## config.mk

```make
export PLATFORM = asap7
export DESIGN_NAME = imem_loader
export DESIGN_NICKNAME = d
export VERILOG_FILES = /design/src/rtl/imem_loader_pkg.sv /design/src/rtl/imem_loader_wr_ptr.sv /design/src/rtl/imem_loader.sv
export SDC_FILE = /design/constraint.sdc
export NUM_CORES = 1
export LEC_CHECK = 0
export ABC_CLOCK_PERIOD_IN_PS = 290
export BUFFER_PORTS_ARGS = -buffer_cell BUFx2_ASAP7_75t_R
export CAP_MARGIN = 40
export CORE_ASPECT_RATIO = 1.5
export CORE_MARGIN = 1.2
export CORE_UTILIZATION = 49
export CORNER = BC
export CTS_CLUSTER_DIAMETER = 50
export DETAILED_ROUTE_END_ITERATION = 10
export GPL_TIMING_DRIVEN = 0
export PLACE_DENSITY = 0.87
export SLEW_MARGIN = 20
export SYNTH_ARGS = -nofsm -noshare
export SYNTH_HDL_FRONTEND = slang
export SYNTH_HIERARCHICAL = 1
export SYNTH_MINIMUM_KEEP_SIZE = 0
export SYNTH_SLANG_ARGS = --single-unit
```

## constraint.sdc

```tcl
# times in ps, capacitances in fF
create_clock -name clk_i -period 290 [get_ports clk_i]
set_input_delay 0 -clock clk_i [delete_from_list [all_inputs] [get_ports clk_i]]
set_output_delay 0 -clock clk_i [all_outputs]
set_load 5 [all_outputs]
```

## src/rtl/imem_loader_pkg.sv

```systemverilog
// Shared types and sizing for the instruction-memory loader.
package imem_loader_pkg;

  localparam int IMEM_ADDR_W = 8;
  localparam int IMEM_DEPTH  = 1 << IMEM_ADDR_W;
  localparam int INSTR_W     = 32;

  typedef enum logic [1:0] {
    ST_IDLE  = 2'd0,
    ST_CLEAR = 2'd1,
    ST_LOAD  = 2'd2,
    ST_RUN   = 2'd3
  } state_e;

endpackage

```

## src/rtl/imem_loader_wr_ptr.sv

```systemverilog
// Word-address counter shared by the zero-fill sweep and the program load,
// with a separate program-word count and a sticky overflow flag.
module imem_loader_wr_ptr
  import imem_loader_pkg::*;
#(
  parameter int ADDR_W = IMEM_ADDR_W
) (
  input  logic              clk_i,
  input  logic              rst_i,
  input  logic              clr_i,
  input  logic              inc_i,
  input  logic              cnt_i,
  input  logic              ovf_set_i,
  output logic [ADDR_W-1:0] ptr_o,
  output logic              tc_o,
  output logic [ADDR_W:0]   count_o,
  output logic              ovf_o
);

  logic [ADDR_W-1:0] ptr_q, ptr_d;
  logic [ADDR_W:0]   count_q, count_d;
  logic              ovf_q, ovf_d;

  always_comb begin
    ptr_d   = ptr_q;
    count_d = count_q;
    ovf_d   = ovf_q;
    if (clr_i) begin
      ptr_d   = '0;
      count_d = '0;
      ovf_d   = 1'b0;
    end else begin
      // The pointer wraps to 0 after the last address, which hands LOAD a fresh start.
      if (inc_i)           ptr_d   = ptr_q + 1'b1;
      if (inc_i && cnt_i)  count_d = count_q + 1'b1;
      if (ovf_set_i)       ovf_d   = 1'b1;
    end
  end

  always_ff @(posedge clk_i) begin
    if (rst_i) begin
      ptr_q   <= '0;
      count_q <= '0;
      ovf_q   <= 1'b0;
    end else begin
      ptr_q   <= ptr_d;
      count_q <= count_d;
      ovf_q   <= ovf_d;
    end
  end

  assign ptr_o   = ptr_q;
  assign tc_o    = &ptr_q;
  assign count_o = count_q;
  assign ovf_o   = ovf_q;

endmodule

```

## src/rtl/imem_loader.sv

```systemverilog
// Zero-fills instruction memory, streams a program into it, then starts the CPU.
// Optional running checksum of accepted words: define IMEM_LOADER_CHECKSUM_EN.
module imem_loader
  import imem_loader_pkg::*;
#(
  parameter int ADDR_W = IMEM_ADDR_W,
  parameter int DATA_W = INSTR_W
) (
  input  logic              clk_i,
  input  logic              rst_i,
  input  logic              load_req_i,
  input  logic              word_valid_i,
  input  logic [DATA_W-1:0] word_data_i,
  input  logic              word_last_i,
  output logic              word_ready_o,
  output logic              imem_we_o,
  output logic [ADDR_W-1:0] imem_addr_o,
  output logic [DATA_W-1:0] imem_wdata_o,
  output logic              cpu_start_o,
  output logic              busy_o,
  output logic [ADDR_W:0]   words_loaded_o,
  output logic              overflow_o,
  output logic [DATA_W-1:0] checksum_o
);

  state_e            state_q, state_d;
  logic              hs;
  logic              ptr_clr;
  logic [ADDR_W-1:0] ptr;
  logic              ptr_tc;

  logic              we_q, we_d;
  logic [ADDR_W-1:0] addr_q, addr_d;
  logic [DATA_W-1:0] wdata_q, wdata_d;
  logic              start_q, start_d;
  logic              busy_q, busy_d;

  assign word_ready_o = (state_q == ST_LOAD);
  assign hs           = word_valid_i && word_ready_o;
  // load_req_i only restarts from IDLE or RUN; mid-sequence requests are ignored.
  assign ptr_clr      = load_req_i && ((state_q == ST_IDLE) || (state_q == ST_RUN));

  imem_loader_wr_ptr #(.ADDR_W(ADDR_W)) u_wr_ptr (
    .clk_i     (clk_i),
    .rst_i     (rst_i),
    .clr_i     (ptr_clr),
    .inc_i     ((state_q == ST_CLEAR) || hs),
    .cnt_i     (hs),
    .ovf_set_i (hs && ptr_tc && !word_last_i),
    .ptr_o     (ptr),
    .tc_o      (ptr_tc),
    .count_o   (words_loaded_o),
    .ovf_o     (overflow_o)
  );

  always_comb begin
    state_d = state_q;
    case (state_q)
      ST_IDLE:  if (load_req_i)                      state_d = ST_CLEAR;
      ST_CLEAR: if (ptr_tc)                          state_d = ST_LOAD;
      ST_LOAD:  if (hs && (word_last_i || ptr_tc))   state_d = ST_RUN;
      ST_RUN:   if (load_req_i)                      state_d = ST_CLEAR;
      default:                                       state_d = ST_IDLE;
    endcase
  end

  always_comb begin
    we_d    = (state_q == ST_CLEAR) || hs;
    addr_d  = ptr;
    wdata_d = hs ? word_data_i : '0;
    busy_d  = (state_d == ST_CLEAR) || (state_d == ST_LOAD);
    // Start lags RUN entry by a cycle so the final write lands first.
    start_d = (state_q == ST_RUN) && (state_d == ST_RUN);
  end

  always_ff @(posedge clk_i) begin
    if (rst_i) begin
      state_q <= ST_IDLE;
      we_q    <= 1'b0;
      addr_q  <= '0;
      wdata_q <= '0;
      start_q <= 1'b0;
      busy_q  <= 1'b0;
    end else begin
      state_q <= state_d;
      we_q    <= we_d;
      addr_q  <= addr_d;
      wdata_q <= wdata_d;
      start_q <= start_d;
      busy_q  <= busy_d;
    end
  end

  assign imem_we_o    = we_q;
  assign imem_addr_o  = addr_q;
  assign imem_wdata_o = wdata_q;
  assign cpu_start_o  = start_q;
  assign busy_o       = busy_q;

`ifdef IMEM_LOADER_CHECKSUM_EN
  logic [DATA_W-1:0] csum_q, csum_d;

  always_comb begin
    csum_d = csum_q;
    if (ptr_clr)  csum_d = '0;
    else if (hs)  csum_d = csum_q + word_data_i;
  end

  always_ff @(posedge clk_i) begin
    if (rst_i) csum_q <= '0;
    else       csum_q <= csum_d;
  end

  assign checksum_o = csum_q;
`else
  assign checksum_o = '0;
`endif

endmodule

```

## asap7_excerpts/config.mk

```make
# Some lines of asap7/config.mk
# A value set with ?= is a default, which the design's own settings replace.
export DONT_USE_CELLS          = *x1p*_ASAP7* *xp*_ASAP7*
export DONT_USE_CELLS          += SDF* ICG*
export IO_PLACER_H             ?= M4
export IO_PLACER_V             ?= M5
export MIN_ROUTING_LAYER       ?= M2
export MIN_CLK_ROUTING_LAYER   ?= M4
export MAX_ROUTING_LAYER       ?= M7
```

## asap7_excerpts/tech.lef

```lef
# Some lines of asap7/lef/asap7_tech_1x_201209.lef
LAYER M2
  TYPE ROUTING ;
  DIRECTION HORIZONTAL ;
  WIDTH 0.018 ;
  PITCH 0.045 0.036 ;
END M2
LAYER M3
  TYPE ROUTING ;
  DIRECTION VERTICAL ;
  PITCH 0.036 ;
  WIDTH 0.018 ;
END M3
LAYER M4
  TYPE ROUTING ;
  DIRECTION HORIZONTAL ;
  PITCH 0.048 ;
  WIDTH 0.024 ;
END M4
LAYER M5
  TYPE ROUTING ;
  DIRECTION VERTICAL ;
  PITCH 0.048 ;
  WIDTH 0.024 ;
END M5
LAYER M6
  TYPE ROUTING ;
  DIRECTION HORIZONTAL ;
  PITCH 0.064 ;
  WIDTH 0.032 ;
END M6
LAYER M7
  TYPE ROUTING ;
  DIRECTION VERTICAL ;
  PITCH 0.064 ;
  WIDTH 0.032 ;
  TYPE ROUTING ;
  DIRECTION VERTICAL ;
END M7
# Some lines of asap7/lef/asap7sc7p5t_28_R_1x_220121a.lef
SITE asap7sc7p5t
  CLASS CORE ;
  SIZE 0.054 BY 0.270 ;
END asap7sc7p5t
```

## asap7_excerpts/setRC.tcl

```tcl
# Some lines of asap7/setRC.tcl
# Resistance in kohm and capacitance in fF, per um of wire. Final timing uses extracted values instead.
set_layer_rc -layer M2 -resistance 4.62311E-02 -capacitance 1.84542E-01
set_layer_rc -layer M3 -resistance 3.63251E-02 -capacitance 1.53955E-01
set_layer_rc -layer M4 -resistance 2.03083E-02 -capacitance 1.89434E-01
set_layer_rc -layer M5 -resistance 1.93005E-02 -capacitance 1.71593E-01
set_layer_rc -layer M6 -resistance 1.18619E-02 -capacitance 1.76146E-01
set_layer_rc -layer M7 -resistance 1.25311E-02 -capacitance 1.47030E-01
set_wire_rc -signal -resistance 3.23151E-02 -capacitance 1.73323E-01
set_wire_rc -clock -resistance 5.13971E-02 -capacitance 1.44549E-01
```

## asap7_excerpts/cells.lib

```liberty
/* Excerpt of the cell library that the flow read, with its values unchanged. Cells: for some kinds
   of gate, the type with the most instances after synthesis of the first run. It also covers part
   of the worst setup path after layout of the first run. Some of that path's arcs have their delay
   table, with only the index points near the path's slews and loads. The other tables are samples,
   cut to their first index points. All files have the units and conditions of the first. Everything
   else is left out. */
/* asap7/lib/NLDM/asap7sc7p5t_INVBUF_RVT_FF_nldm_220122.lib.gz */
library (asap7sc7p5t_INVBUF_RVT_FF_nldm_211120) {
  delay_model : table_lookup;
  capacitive_load_unit (1,ff);
  leakage_power_unit : "1pW";
  time_unit : "1ps";
  voltage_unit : "1V";
  nom_temperature : 0;
  nom_voltage : 0.77;
  operating_conditions (PVT_0P77V_0C) {
    process : 1;
    temperature : 0;
    voltage : 0.77;
  }
  lu_table_template (delay_template_7x7_x1) {
    variable_1 : input_net_transition;
    variable_2 : total_output_net_capacitance;
  }
  cell (BUFx2_ASAP7_75t_R) {
    area : 0.0729;
    leakage_power () {
      value : 86.9786;
    }
    pin (Y) {
      direction : output;
      function : "A";
      timing () {
        related_pin : "A";
        timing_sense : positive_unate;
        timing_type : combinational;
        cell_rise (delay_template_7x7_x1) {
          index_1 ("5, 10");
          index_2 ("2.88, 5.76");
          values ( \
            "15.1458, 19.2469", \
            "16.6819, 20.7855" \
          );
        }
      }
    }
    pin (A) {
      direction : input;
      capacitance : 0.577042;
    }
  }
  cell (INVx1_ASAP7_75t_R) {
    area : 0.04374;
    leakage_power () {
      value : 32.6162;
    }
    pin (Y) {
      direction : output;
      function : "!A";
    }
    pin (A) {
      direction : input;
      capacitance : 0.683716;
    }
  }
  cell (INVx2_ASAP7_75t_R) {
    area : 0.05832;
    pin (Y) {
      direction : output;
      function : "!A";
      timing () {
        related_pin : "A";
        timing_sense : negative_unate;
        timing_type : combinational;
        cell_rise (delay_template_7x7_x1) {
          index_1 ("20, 40");
          index_2 ("1.44, 2.88");
          values ( \
            "8.25895, 11.2629", \
            "10.978, 14.9511" \
          );
        }
      }
    }
    pin (A) {
      direction : input;
      capacitance : 1.32045;
    }
  }
}
/* asap7/lib/NLDM/asap7sc7p5t_SIMPLE_RVT_FF_nldm_211120.lib.gz */
library (asap7sc7p5t_SIMPLE_RVT_FF_nldm_250407) {
  lu_table_template (delay_template_7x7) {
    variable_1 : input_net_transition;
    variable_2 : total_output_net_capacitance;
  }
  cell (AND2x2_ASAP7_75t_R) {
    area : 0.08748;
    cell_leakage_power : 91.3895;
    leakage_power () {
      value : 91.3895;
    }
    pin (Y) {
      direction : output;
      function : "(A * B)";
    }
    pin (A) {
      direction : input;
      capacitance : 0.565527;
    }
    pin (B) {
      direction : input;
      capacitance : 0.577011;
    }
  }
  cell (NAND2x2_ASAP7_75t_R) {
    area : 0.1458;
    pin (Y) {
      direction : output;
      function : "(!A) + (!B)";
      timing () {
        related_pin : "A";
        timing_sense : negative_unate;
        timing_type : combinational;
        cell_fall (delay_template_7x7) {
          index_1 ("5, 10, 20");
          index_2 ("2.88, 5.76");
          values ( \
            "7.15703, 10.1113", \
            "8.15721, 11.1602", \
            "9.50071, 12.9205" \
          );
        }
      }
    }
    pin (A) {
      direction : input;
      capacitance : 2.09909;
    }
    pin (B) {
      direction : input;
      capacitance : 2.22176;
    }
  }
  cell (XNOR2x2_ASAP7_75t_R) {
    area : 0.16038;
    pin (Y) {
      direction : output;
      function : "(A * B) + (!A * !B)";
      timing () {
        related_pin : "B";
        timing_sense : non_unate;
        timing_type : combinational;
        cell_rise (delay_template_7x7) {
          index_1 ("20, 40, 80");
          index_2 ("1.44, 2.88");
          values ( \
            "24.3823, 26.647", \
            "27.984, 30.251", \
            "33.1852, 35.4639" \
          );
        }
      }
    }
    pin (A) {
      direction : input;
      capacitance : 1.08224;
    }
    pin (B) {
      direction : input;
      capacitance : 1.01434;
    }
  }
}
/* asap7/lib/NLDM/asap7sc7p5t_SEQ_RVT_FF_nldm_220123.lib */
library (asap7sc7p5t_SEQ_RVT_FF_nldm_220123) {
  power_lut_template (passive_power_template_7x1) {
    variable_1 : input_transition_time;
  }
  cell (DFFHQNx1_ASAP7_75t_R) {
    area : 0.2916;
    leakage_power () {
      value : 150.698;
    }
    pin (QN) {
      direction : output;
      function : "IQN";
    }
    pin (CLK) {
      direction : input;
      capacitance : 0.52201;
      internal_power () {
        when : "(!D * !QN)";
        fall_power (passive_power_template_7x1) {
          index_1 ("5, 10, 20");
          values ( \
            "0.729938, 0.724046, 0.718802" \
          );
        }
      }
    }
    pin (D) {
      direction : input;
      capacitance : 0.62135;
    }
    ff (IQN,IQNN) {
      clocked_on : "CLK";
      next_state : "!D";
    }
  }
}
```

* Word-level counts from Yosys, hierarchy flattened *
Cells that the tools add are included.

cells by class
  $add $sub $neg = 2
  equality and inequality tests = 6
  muxes and demuxes = 4
  bitwise logic cells = 1
  reductions and logical operators = 17

operators by type and width
  operator                                                                count
  9-bit by 1-bit adder with 9-bit output (second input constant)          1
  8-bit by 1-bit adder with 8-bit output (second input constant)          1
  2-bit equality test (second input constant)                             4
  8-bit AND reduction                                                     1
  1-bit logical AND                                                       7
  2-bit 2-to-1 mux                                                        3
  2-bit one-hot mux with 3 select lines                                   1
  2-bit OR reduction                                                      3
  2-bit by 1-bit equality test with 1-bit output (second input constant)  2
  1-bit logical OR                                                        4
  2-bit logical NOT                                                       1
  1-bit logical NOT                                                       1
  1-bit NOT                                                               1

word-level totals
  register bits = 63
  input bits = 37
  output and inout port bits = 86

* Logic depth before layout (Yosys ltp) *
Gate-level depths: netlist of the first run.

  depth in word-level cells = 7
  mapped depth = 8

* Modules after synthesis *
The synthesis of the first run kept the hierarchy.

modules (own cells, without submodules)
  module              instances  cells each  area an instance (um^2)
  imem_loader         1          193         24.422
  imem_loader_wr_ptr  1          92          11.708

* Least setup slack after synthesis of the first run *
No wires, ideal clock.

  kind = register -> register
  start point = register state_q[1]
  end point = register u_wr_ptr.count_q[4], in the netlist u_wr_ptr/count_o[4]
  library setup time = 15.0 ps
  arrival = 204.8 ps
  data required time = 275.0 ps
  path slack = 70.1 ps
  cell stages (with the launch flop) = 9
  buffers on the path = 1
  period minus slack after synthesis = 219.9 ps
  cells stage by stage = DFFHQNx1 > INVx2 > AND3x1 > BUFx2 > OR2x2 > NAND2x2 > OR5x1 > XNOR2x2 > AND2x2

on the way
  longest elaborated chain between the ends = 4

RTL lines
  element                   RTL line                  RTL
  start: declaration        imem_loader.sv:26         state_e state_q, state_d;
  start signal: assignment  imem_loader.sv:85         state_q <= state_d;
  2-bit equality test       imem_loader.sv:38         assign word_ready_o = (state_q == ST_LOAD);
  1-bit logical AND         imem_loader.sv:39         assign hs = word_valid_i && word_ready_o;
  via hs                    imem_loader.sv:27         logic hs;
  1-bit logical OR          n/a
  via we_d                  imem_loader.sv:32         logic we_q, we_d;
  1-bit logical AND         imem_loader_wr_ptr.sv:35  if (inc_i && cnt_i) count_d = count_q + 1'b1;
  end signal: assignment    imem_loader_wr_ptr.sv:47  count_q <= count_d;
  end: declaration          imem_loader_wr_ptr.sv:21  logic [ADDR_W:0] count_q, count_d;

The timed path passes the listed nets, and every way through them passes these cells.
A chain may end at the register's enable or synchronous reset.

* Worst setup path in the final report of the first run *
Ends and elaborated chain as after synthesis.

* The excerpt's cells in the synthesized netlist of the first run *
cells by type
  cell                           count  area of all instances (um^2)
  INVx1                          69     3.018
  DFFHQNx1                       63     18.371
  AND2x2                         38     3.324
  BUFx2                          35     2.552
  XNOR2x2                        3      0.481
  NAND2x2                        1      0.146
  INVx2                          1      0.058
  types not in the excerpt (21)  75     8.179
  total                          285    36.129

* Slew, load and delay along the final worst setup path of the first run *
With extracted wires. A load is pins plus wire; the timer also models wire resistance, so a delay can differ from the table's value at that load.

launch
  kind = register -> register
  launch clock arrival = 42.4 ps

arcs
  cell      pins     transitions  wire delay to the input (ps)  input transition (ps)  load capacitance (fF)  cell delay (ps)  output arrival (ps)
  DFFHQNx1  CLK->QN  rise->fall   0.0                           18.8                   5.24                   52.5             94.9
  INVx2     A->Y     fall->rise   0.5                           37.4                   2.80                   14.2             109.6
  AND3x1    A->Y     rise->rise   0.2                           17.4                   0.69                   19.1             128.8
  BUFx2     A->Y     rise->rise   0.1                           8.9                    4.22                   18.1             147.0
  OR2x2     A->Y     rise->rise   0.2                           16.0                   5.31                   23.3             170.5
  NAND2x2   A->Y     rise->fall   0.2                           19.6                   5.01                   11.7             182.4
  OR5x1     E->Y     fall->fall   0.6                           16.9                   3.23                   42.5             225.5
  XNOR2x2   B->Y     fall->rise   0.4                           25.4                   0.65                   24.1             250.0
  AND2x2    B->Y     rise->rise   0.0                           6.8                    0.78                   13.9             263.9

at the end point
  arrival = 264.0 ps
  data required time = 327.3 ps
  path slack = 63.3 ps

==> reports/metrics.cfg, run 1 <==
[route]
detail-route-antenna-nets = 0
totalWireLength_um = 906
detail_route.vias_per_cell = 5.02
drt-pass1-iter-count = 2
dr.first_iter.drc_count = 31
drcViolationCount = 0
num_vias = 3036
wire_per_inst_um = 1.50

[clock_tree]
post_cts_hold_buffer_count = 102
cts.repair.resized = 0
post_cts.repair.setup_buffers = 0
clockBufferDepth = 2
cts.htree.levels = 3
clock_sinks = 63
clock_slew_at_reported_path_ffs_ps = 21
clk-insertion-delay-late_ps = 44
cts.root.buffer_cell = BUFx2_ASAP7_75t_R
tritoncts = done
tritoncts.num_buffers = 9

[placed_design]
dp_cells = 482
pre_cts_ws_ps = 60.4
port_buffers = 90
dp_hpwl_um = 558
gp_routability_congestion = 0.525

[global_routing]
grt_usage = 0.0935
grt_max_degree = 11
globalRouteOverflowTotal = 0
number_of_global_route_vias_before_repair = 3067
grt_pass1_wl_um = 1420

[finish]
post_route_cells_drive_above_1_share = 0.601
antenna_cells_inserted = 0
area.growth.synth_to_final_pct = 53.0
instances_no_fill = 605
nets = 563
finalCoreUtilization = 0.773
num-fill-cells = 268

[timing]
timing_worst_slew_pin_value_ps = 48.2
finalHoldViolations = 0
timing.setup.tns_ps = 0
max-slew-margin-rel = 0.849
final.min_clock_period_ps = 227
unrepaired_setup_endpoints_after_global_routing = false
maxClockFrequency_mhz = 4410
setup_viol = 0
layout_worst_path_cycle_share = 0.782
worst_slack_ps = 63.3
finalClockSkew_ps = 3.87
finalMaxSlewViolations = 0

[logic_synthesis]
synthCells = 285
yosys_register_bits = 63
synth_ff_type = DFFHQNx1_ASAP7_75t_R
synth_top_cell_area_share = 0.508
post_synth_main_area_contributors = DFFHQNx1_ASAP7_75t_R 51%, AND2x2_ASAP7_75t_R 9.2%, INVx1_ASAP7_75t_R 8.4%
async_flop_share = 0
synth_area_um2 = 36.1
ys.warnings.count = 33
syn_area_per_cell_um2 = 0.127
seq_area_frac_synth = 0.508
synth_top_cell_by_area = DFFHQNx1_ASAP7_75t_R
synth_cell_types = 28

[die]
io-pin-count = 123
num_rows = 38
starting_density_of_the_core = 0.506
core_area_um2 = 71.5
die_width_um = 9.41
die-area_um2 = 122
chipHeight_um = 12.9

[hold_path]
min-delay-path-class = input port to register

[critical_path]
path_class = register to register
critPathLaunchType = register
timing.critical_path.to_type = register
critical_path_peak_fanout = 6
cp_data_arrival_time_ps = 264
critPathRequiredTime_ps = 327

[pwr]
finalPower_uw = 581
power.ir.vdd_worst_v = 0.00262
cellLeakagePower_uw = 0.0358
p_per_area_nw_per_um2 = 10500

[run_status]
outcome = completed

[run]
drv.max_cap_violation_count = 0

==> through the flow <==
| step | instance area (µm²) | hold WS, ps |
|---|---|---|
| 5_1_grt | 55.3 | 0.0364 |
| 2_1_floorplan | 37.5 | -5.27 |
| 3_5_place_dp | 46.3 | 12.6 |
| 4_1_cts | 54.8 | -15.4 |
| 6_report | 55.3 | 2.24 |
| 3_3_place_gp | 46.3 | 11.5 |
==> layer usage <==
| layer | vias up | routed length (µm) | global-route usage | share of wire |
|---|---|---|---|---|
| M1 | 1253 | - | - | - |
| M2 | 1498 | 309 | 0.174 | 0.34 |
| M3 | 221 | 441 | 0.201 | 0.49 |
| M4 | 64 | 97 | 0.0404 | 0.11 |
| M5 | 0 | 57 | 0.0397 | 0.063 |
| M6 | 0 | 0 | 0 | 0 |
| M7 | - | 0 | 0 | 0 |
==> worst paths after layout <==
kind              slack, ps  depth (start not counted)                   to         startpoint
hold reg to reg          48                          2       imem_addr_o[6]  u_wr_ptr/ptr_o[6]
hold / removal            2                          5     imem_wdata_o[22]    word_data_i[22]
setup reg to reg         63                          8  u_wr_ptr/count_o[4]         state_q[1]
setup / recovery         63                          8  u_wr_ptr/count_o[4]         state_q[1]
==> state kept, by name, indices dropped and copies added, names as in the netlist <==
name and flops:
imem_addr_o 8, busy_o 1, imem_we_o 1, u_wr_ptr/ovf_o 1, u_wr_ptr/count_o 9, imem_wdata_o 32, u_wr_ptr/ptr_o 8, cpu_start_o 1
state_q 2
==> cells in the final DEF (no fill, tap or decap) <==
master,instances
AND2x2_ASAP7_75t_R,38
AND2x4_ASAP7_75t_R,10
AND3x1_ASAP7_75t_R,11
AND3x2_ASAP7_75t_R,2
AND4x2_ASAP7_75t_R,1
AO21x1_ASAP7_75t_R,2
AOI21x1_ASAP7_75t_R,1
BUFx2_ASAP7_75t_R,246
BUFx4f_ASAP7_75t_R,1
BUFx6f_ASAP7_75t_R,4
DFFHQNx1_ASAP7_75t_R,63
INVx1_ASAP7_75t_R,69
INVx2_ASAP7_75t_R,1
INVx3_ASAP7_75t_R,1
NAND2x1_ASAP7_75t_R,8
NAND2x2_ASAP7_75t_R,1
NOR2x1_ASAP7_75t_R,1
NOR3x1_ASAP7_75t_R,1
OA211x2_ASAP7_75t_R,2
OA21x2_ASAP7_75t_R,4
OAI21x1_ASAP7_75t_R,7
OR2x2_ASAP7_75t_R,2
OR3x1_ASAP7_75t_R,6
OR3x2_ASAP7_75t_R,1
OR4x1_ASAP7_75t_R,6
OR4x2_ASAP7_75t_R,1
OR5x1_ASAP7_75t_R,2
TIELOx1_ASAP7_75t_R,32
XNOR2x1_ASAP7_75t_R,2
XNOR2x2_ASAP7_75t_R,3
==> power by group <==
| part | internal (µW) | switching [µW] |
|---|---|---|
| combinational | 39.7 | 40.5 |
| sequential | 327 | 1.25 |
| clock | 64.1 | 108 |
==> worst max-delay path: stages (launching register included) <==
cell	delay (ps)
DFFHQNx1_ASAP7_75t_R	53
INVx2_ASAP7_75t_R	14
AND3x1_ASAP7_75t_R	19
BUFx2_ASAP7_75t_R	18
OR2x2_ASAP7_75t_R	23
NAND2x2_ASAP7_75t_R	12
OR5x1_ASAP7_75t_R	43
XNOR2x2_ASAP7_75t_R	24
AND2x2_ASAP7_75t_R	14
==> cells in the mapped netlist, types with 2 or more instances <==
master	number
AO21x1_ASAP7_75t_R	2
NAND2x1_ASAP7_75t_R	8
OR2x2_ASAP7_75t_R	2
XNOR2x1_ASAP7_75t_R	2
OA21x2_ASAP7_75t_R	4
OA211x2_ASAP7_75t_R	2
XNOR2x2_ASAP7_75t_R	3
BUFx2_ASAP7_75t_R	35
OR3x1_ASAP7_75t_R	6
BUFx6f_ASAP7_75t_R	4
OR4x1_ASAP7_75t_R	6
AND3x2_ASAP7_75t_R	2
DFFHQNx1_ASAP7_75t_R	63
AND3x1_ASAP7_75t_R	11
AND2x4_ASAP7_75t_R	10
OR5x1_ASAP7_75t_R	2
INVx1_ASAP7_75t_R	69
AND2x2_ASAP7_75t_R	38
OAI21x1_ASAP7_75t_R	7
==> cell families after synthesis <==
kind of cell | Yosys count | synth area share
xor gates and xnor gates | 5 | 0.0230
DFF | 63 | 0.508
other | 1 | 0.00121
buffers and inverters | 109 | 0.172
AOI/OAI and AO/OA | 16 | 0.0484
and+or+nand+nor | 91 | 0.247
==> layout make-up <==
cell class / instances / area, µm² / area share
clock buffers: 13 / 0.991 / 0.0179
well taps: 76 / 2.22 / 0.0401
plain buffers: 39 / 3.13 / 0.0567
flip-flops and latches: 63 / 18.4 / 0.332
clock inverters: 1 / 0.0729 / 0.00132
multi-input cells: 112 / 11.5 / 0.208
tie cells: 32 / 1.40 / 0.0253
inverters: 70 / 3.08 / 0.0557
repair buffers: 199 / 14.5 / 0.262
No activity file was read; power rests on OpenSTA's default activity.
==> run 2: changes to the inputs <==
ABC_CLOCK_PERIOD_IN_PS = 215   (was 290)
clock period = 215 ps   (was 290 ps; I/O delays follow)
==> run 2 against run 1 <==
Against the previous run: non-clock buffer count increased by 11; first-iteration DRC count increased by 55%; global-route usage increased by 0.40 points; critical path type unchanged; clock skew increased by 0.26 ps.
==> reports/metrics.cfg, run 2 (same netlist as run 1, synthesis figures left out) <==
[pwr]
clock_power_share = 0.350  ; was 0.297
net_switching_uw = 220  ; was 150 µW
cellLeakagePower_uw = 0.0370  ; was 0.0358 µW
internal-power_uw = 638  ; was 431 µW
pwr-share-seq = 0.516  ; was 0.565
p_comb_frac = 0.134  ; was 0.138
p_per_area_nw_per_um2 = 15200  ; was 10500 nW/µm²
netSwitchingFraction = 0.257  ; was 0.259
power.ir.vdd_worst_v = 0.00420  ; was 0.00262 V

[timing]
setup_viol = 0  ; unchanged
layout_worst_path_cycle_share = 0.960  ; was 0.782
finalHoldViolations = 0  ; unchanged
finalClockSkew_ps = 4.13  ; was 3.87 ps
max-slew-margin-rel = 0.854  ; was 0.849
timing.setup.tns_ps = 0  ; unchanged
unrepaired_setup_endpoints_after_global_routing = false  ; unchanged
finalMaxSlewViolations = 0  ; unchanged
worst_slack_ps = 8.63  ; was 63.3 ps
final.min_clock_period_ps = 206  ; was 227 ps
timing_worst_slew_pin_value_ps = 46.8  ; was 48.2 ps
maxClockFrequency_mhz = 4850  ; was 4410 MHz

[run]
drv.max_cap_violation_count = 0  ; unchanged

[die]
io-pin-count = 123  ; unchanged
die_width_um = 9.41  ; unchanged
core_area_um2 = 71.5  ; unchanged
die-area_um2 = 122  ; unchanged
starting_density_of_the_core = 0.506  ; unchanged
num_rows = 38  ; unchanged
chipHeight_um = 12.9  ; unchanged

[placed_design]
port_buffers = 90  ; unchanged
dp_cells = 482  ; unchanged
dp_hpwl_um = 563  ; was 558 µm
dpl_cell_area_um2 = 46.4  ; was 46.3 µm²
pre_cts_ws_ps = -7.57  ; was 60.4 ps
gp_routability_congestion = 0.537  ; was 0.525

[critical_path]
timing.critical_path.to_type = register  ; unchanged
timing.critical_path.cells = BUFx6f, AND3x2, OR2x6, NAND2x2, OR4x2, OAI21x1, AND3x2  ; was INVx2, AND3x1, BUFx2, OR2x2, NAND2x2, OR5x1, XNOR2x2, AND2x2
worstPathBufferInverterCount = 1  ; was 2
critical-path-max-stage-delay_ps = 43  ; was 53 ps
critPathLaunchType = register  ; unchanged
cp_data_arrival_time_ps = 244  ; was 264 ps
r2r.worst_path.cells = 7  ; was 8
crit_path_start = state_q[0]  ; was state_q[1]
cpMaxStageDelayCell = OR4x2_ASAP7_75t_R  ; was DFFHQNx1_ASAP7_75t_R
endpoint = u_wr_ptr/count_o[8]  ; was u_wr_ptr/count_o[4]
worst_r2r_startpoint = state_q[0]  ; was state_q[1]
timing.reg2reg.setup_slack_ps = 9  ; was 63 ps
path_class = register to register  ; unchanged
critPathRequiredTime_ps = 252  ; was 327 ps
critical_path_peak_fanout = 9  ; was 6
critPathMostFrequentCell = AND3x2_ASAP7_75t_R
regToRegEndpoint = u_wr_ptr/count_o[8]  ; was u_wr_ptr/count_o[4]
cp_num_cells = 7  ; was 8
crit_family = simple AND/OR/NAND/NOR gates  ; unchanged

[clock_tree]
clock_slew_at_reported_path_ffs_ps = 21  ; about the same
cts.htree.levels = 3  ; unchanged
clock_sinks = 63  ; unchanged
tritoncts.num_buffers = 9  ; unchanged
cts.root.buffer_cell = BUFx2_ASAP7_75t_R  ; unchanged
clockBufferDepth = 2  ; unchanged
clk-insertion-delay-late_ps = 46  ; was 44 ps
tritoncts = done  ; unchanged

[finish]
post_route_cells_drive_above_1_share = 0.614  ; was 0.601
instances_no_fill = 617  ; was 605
largest_reg_flops = 32  ; unchanged
mostFrequentLayoutCells = 254 x BUFx2_ASAP7_75t_R, 69 x INVx1_ASAP7_75t_R, 62 x DFFHQNx1_ASAP7_75t_R, 38 x AND2x2_ASAP7_75t_R, 32 x TIELOx1_ASAP7_75t_R  ; was 246 x BUFx2_ASAP7_75t_R, 69 x INVx1_ASAP7_75t_R, 63 x DFFHQNx1_ASAP7_75t_R, 38 x AND2x2_ASAP7_75t_R, 32 x TIELOx1_ASAP7_75t_R
final_common_cell = BUFx2_ASAP7_75t_R  ; unchanged
num-fill-cells = 270  ; was 268
area.growth.synth_to_final_pct = 56.7  ; was 53.0%
nets = 574  ; was 563
layout.cell_area.non_filler_um2 = 56.6  ; was 55.3 µm²
antenna_cells_inserted = 0  ; unchanged

[run_status]
outcome = completed  ; unchanged

[route]
dr.first_iter.drc_count = 48  ; was 31
wire_per_inst_um = 1.69  ; was 1.50 µm
detail_route.vias_per_cell = 5.16  ; was 5.02
totalWireLength_um = 1040  ; was 906 µm
num_vias = 3181  ; was 3036
detail-route-antenna-nets = 0  ; unchanged
drcViolationCount = 0  ; unchanged
drt-pass1-iter-count = 3  ; was 2

[global_routing]
globalRouteOverflowTotal = 0  ; unchanged
grt_usage = 0.0975  ; was 0.0935
number_of_global_route_vias_before_repair = 3013  ; was 3067
grt_pass1_wl_um = 1460  ; was 1420 µm
grt_max_degree = 11  ; unchanged

[hold_path]
min-delay-path-class = input port to register  ; unchanged

[run 2: changes by cell type in the layout (fill, tap and decap cells not counted)]
cell | previous run | this run
OR2x6_ASAP7_75t_R | 0 | 1
AND3x1_ASAP7_75t_R | 11 | 10
BUFx12_ASAP7_75t_R | 0 | 2
AND3x2_ASAP7_75t_R | 2 | 3
DFFHQNx2_ASAP7_75t_R | 0 | 1
BUFx3_ASAP7_75t_R | 0 | 1
BUFx2_ASAP7_75t_R | 246 | 254
DFFHQNx1_ASAP7_75t_R | 63 | 62
INVx3_ASAP7_75t_R | 1 | 2
OR2x2_ASAP7_75t_R | 2 | 1
[run 2: repair_timing]
action | in CTS | in global routing
endpoints found under the setup margin | 3 | 2
hold buffers | 102 | 18
pin swaps | 0 | 1
endpoints found under the hold margin | 45 | 22
gates resized for setup | 0 | 1
setup buffers | 1 | 0
[run 2: how the worst min path moves through the flow]
stage / startpoint / endpoint / slack [ps] / cells past startpoint
after floorplan: rst_i / state_q[1] / -4 / 1
after global placement: rst_i / state_q[1] / 13 / 2
after detailed placement: rst_i / state_q[1] / 14 / 2
after CTS: word_last_i / u_wr_ptr/ovf_o / -16 / 4
after global routing: word_data_i[27] / imem_wdata_o[27] / -0.7 / 5
final: word_last_i / state_q[0] / 2 / 5
[run 2: per-layer routing]
layer,vias up,GRT usage,wire (µm)
M1,1276,-,-
M2,1605,0.180,344
M3,235,0.212,528
M4,63,0.0478,114
M5,2,0.0335,57
M6,0,0,0
M7,-,0,0
[run 2: worst min-delay path, stage by stage]
cell and delay (ps):
BUFx2_ASAP7_75t_R 10, BUFx2_ASAP7_75t_R 14, OAI21x1_ASAP7_75t_R 10, NAND2x1_ASAP7_75t_R 5
OA211x2_ASAP7_75t_R 21
[run 2: power by group through the flow]
stage | clock (µW) | combinational, µW | sequential (µW)
floorplan | 0 | 56.0 | 460
global placement | 0 | 75.5 | 461
detailed placement | 0 | 76.0 | 461
CTS | 296 | 103 | 443
global route | 314 | 119 | 443
finish | 301 | 115 | 443
[run 2: area by class of cell]
class / instances / area, µm² / share of cell area
Tap cell: 76 / 2.22 / 0.0392
Timing Repair Buffer: 211 / 15.4 / 0.272
Clock buffer: 13 / 1.31 / 0.0232
Inverter: 70 / 3.08 / 0.0544
Buffer: 38 / 3.06 / 0.0541
Clock inverter: 2 / 0.146 / 0.00258
Tie cell: 32 / 1.40 / 0.0247
Sequential cell: 63 / 18.4 / 0.325
Multi-Input combinational cell: 112 / 11.6 / 0.205
[run 2: metrics by stage]
| stage | total power [µW] | util | hold WS, ps |
|---|---|---|---|
| after floorplan | 516 | - | -3.98 |
| after global placement | 536 | 0.649 | 13.2 |
| after detailed placement | 537 | 0.649 | 14.4 |
| after CTS | 842 | 0.774 | -16.3 |
| after global routing | 876 | 0.792 | -0.673 |
| final | 858 | 0.792 | 2.09 |
==> run 3: changes to the inputs <==
MAX_ROUTING_LAYER = M5   (was not set)
==> run 3 against run 2 <==
Against the previous run: clock power about the same; total power is 0.23% lower; register-to-register slack is essentially flat; worst setup slack better by 0.56 ps; critical endpoint unchanged.
==> reports/metrics.cfg, run 3 (same netlist as run 1, synthesis figures left out) <==
[route]
wire_per_inst_um = 1.64  ; was 1.69 µm
totalWireLength_um = 1010  ; was 1040 µm
dr_wl_m3_um = 499  ; was 528 µm
detail_route.vias_per_cell = 5.10  ; was 5.16
m2_length_um = 344  ; unchanged
num_vias = 3131  ; was 3181
drcViolationCount = 0  ; unchanged
drt-pass1-iter-count = 3  ; unchanged
dr.first_iter.drc_count = 40  ; was 48
m4_wirelength_um = 108  ; was 114 µm
detail-route-antenna-nets = 0  ; unchanged

[finish]
nets = 571  ; was 574
final_common_cell = BUFx2_ASAP7_75t_R  ; unchanged
area.growth.synth_to_final_pct = 56.1  ; was 56.7%
num-fill-cells = 278  ; was 270
largest_reg_flops = 32  ; unchanged
mostFrequentLayoutCells = 251 x BUFx2_ASAP7_75t_R, 69 x INVx1_ASAP7_75t_R, 62 x DFFHQNx1_ASAP7_75t_R, 38 x AND2x2_ASAP7_75t_R, 32 x TIELOx1_ASAP7_75t_R  ; was 254 x BUFx2_ASAP7_75t_R, 69 x INVx1_ASAP7_75t_R, 62 x DFFHQNx1_ASAP7_75t_R, 38 x AND2x2_ASAP7_75t_R, 32 x TIELOx1_ASAP7_75t_R
instances_no_fill = 614  ; was 617
post_route_cells_drive_above_1_share = 0.612  ; was 0.614
antenna_cells_inserted = 0  ; unchanged
finalCoreUtilization = 0.789  ; was 0.792

[clock_tree]
cts.root.buffer_cell = BUFx2_ASAP7_75t_R  ; unchanged
tritoncts = done  ; unchanged
cts.htree.levels = 3  ; unchanged
clk-insertion-delay-late_ps = 46  ; about the same
tritoncts.num_buffers = 9  ; unchanged
clock_slew_at_reported_path_ffs_ps = 21  ; about the same
clock_sinks = 63  ; unchanged
clockBufferDepth = 2  ; unchanged

[critical_path]
endpoint = u_wr_ptr/count_o[8]  ; unchanged
crit_path_start = state_q[0]  ; unchanged
timing.reg2reg.setup_slack_ps = 9  ; about the same
critical-path-max-stage-delay_ps = 43  ; about the same
critPathMostFrequentCell = AND3x2_ASAP7_75t_R  ; unchanged
critPathRequiredTime_ps = 252  ; about the same
critPathLaunchType = register  ; unchanged
cp_num_cells = 7  ; unchanged
regToRegEndpoint = u_wr_ptr/count_o[8]  ; unchanged
r2r.worst_path.cells = 7  ; unchanged
worstPathBufferInverterCount = 1  ; unchanged
cp_data_arrival_time_ps = 243  ; was 244 ps
critical_path_peak_fanout = 9  ; unchanged
timing.critical_path.to_type = register  ; unchanged
cpMaxStageDelayCell = OR4x2_ASAP7_75t_R  ; unchanged
worst_r2r_startpoint = state_q[0]  ; unchanged
crit_family = simple AND/OR/NAND/NOR gates  ; unchanged
path_class = register to register  ; unchanged
timing.critical_path.cells = BUFx6f, AND3x2, OR2x6, NAND2x2, OR4x2, OAI21x1, AND3x2  ; unchanged

[hold_path]
min-delay-path-class = input port to register  ; unchanged
min-delay-start = word_last_i  ; unchanged

[die]
chipHeight_um = 12.9  ; unchanged
core_area_um2 = 71.5  ; unchanged
die_width_um = 9.41  ; unchanged
io-pin-count = 123  ; unchanged
die-area_um2 = 122  ; unchanged
starting_density_of_the_core = 0.506  ; unchanged
num_rows = 38  ; unchanged

[global_routing]
globalRouteOverflowTotal = 0  ; unchanged
grt_max_degree = 11  ; unchanged
grt_usage = 0.127  ; was 0.0975
grt_pass1_wl_um = 1460  ; unchanged
number_of_global_route_vias_before_repair = 2986  ; was 3013

[timing]
finalClockSkew_ps = 4.36  ; was 4.13 ps
max-slew-margin-rel = 0.855  ; was 0.854
maxClockFrequency_mhz = 4860  ; was 4850 MHz
finalHoldViolations = 0  ; unchanged
layout_worst_path_cycle_share = 0.957  ; was 0.960
unrepaired_setup_endpoints_after_global_routing = false  ; unchanged
timing_worst_slew_pin_value_ps = 46.5  ; was 46.8 ps
setup_viol = 0  ; unchanged
worst_slack_ps = 9.19  ; was 8.63 ps
final.min_clock_period_ps = 206  ; about the same
finalMaxSlewViolations = 0  ; unchanged

[placed_design]
pre_cts_ws_ps = -7.63  ; was -7.57 ps
port_buffers = 90  ; unchanged
dp_cells = 482  ; unchanged
dp_hpwl_um = 563  ; unchanged
gp_routability_congestion = 0.574  ; was 0.537

[pwr]
cellLeakagePower_uw = 0.0369  ; was 0.0370 µW
power.ir.vdd_worst_v = 0.00434  ; was 0.00420 V
finalPower_uw = 856  ; was 858 µW
p_per_area_nw_per_um2 = 15200  ; about the same

[run_status]
outcome = completed  ; unchanged

[run]
drv.max_cap_violation_count = 0  ; unchanged

==> run 3: changes by cell type in the layout (fill, tap and decap cells not counted) <==
cell               previous run  this run
BUFx2_ASAP7_75t_R           254       251
==> run 3: cell type report <==
cell class                 count  area, µm²  area share
sequential                    63       18.4       0.326
timing repair buffer         208       15.2       0.269
multi-input combinational    112       11.6       0.206
inverter                      70       3.08      0.0546
buffer                        38       3.06      0.0543
tap                           76       2.22      0.0393
tie                           32       1.40      0.0248
clock buffer                  13       1.31      0.0233
clock inverter                 2      0.146     0.00259
==> run 3: worst min-delay path by stage <==
stage                     slack, ps  depth (start not counted)              end
after floorplan                  -4                          1       state_q[1]
after global placement           13                          2       state_q[1]
after detailed placement         14                          2       state_q[1]
after CTS                       -16                          4   u_wr_ptr/ovf_o
after global routing           -0.3                          5  imem_wdata_o[7]
final                             3                          5       state_q[0]
==> run 3: tightest hold or removal path, delay by kind of cell <==
kind,cells,cell delay (ps)
AND/OR/NAND/NOR,1,5
AO/OA/AOI/OAI,2,31
buffers and inverters,2,24
==> run 3: through the flow <==
stage	hold WS, ps	area, µm²	TNS (ps)
after floorplan	-3.98	37.6	0
after global placement	13.2	46.4	-12.3
after detailed placement	14.4	46.4	-19.6
after CTS	-16.3	55.3	0
after global routing	-0.262	56.4	0
final	2.55	56.4	0
==> run 3: metal layers <==
layer  up-vias  share of wire  GRT usage
M1        1270              -          -
M2        1594           0.34      0.185
M3         208           0.50      0.213
M4          59           0.11     0.0391
M5           0          0.055     0.0355
M6           0              0          -
M7           -              0          -
==> run 3: power breakdown <==
group          total [µW]  internal [µW]  switching (µW)  leakage [µW]
Clock                 300            140             160       0.00108
Sequential            443            441            1.72        0.0104
Combinational         113           56.5            57.0        0.0254
Total                 856            637             219        0.0369
==> run 3: timing repair <==
item,in CTS,in global routing
setup buffers,1,0
hold endpoints to repair,45,19
setup endpoints to repair,3,2
pin swaps,0,1
hold buffers,102,15
resized for setup,0,1
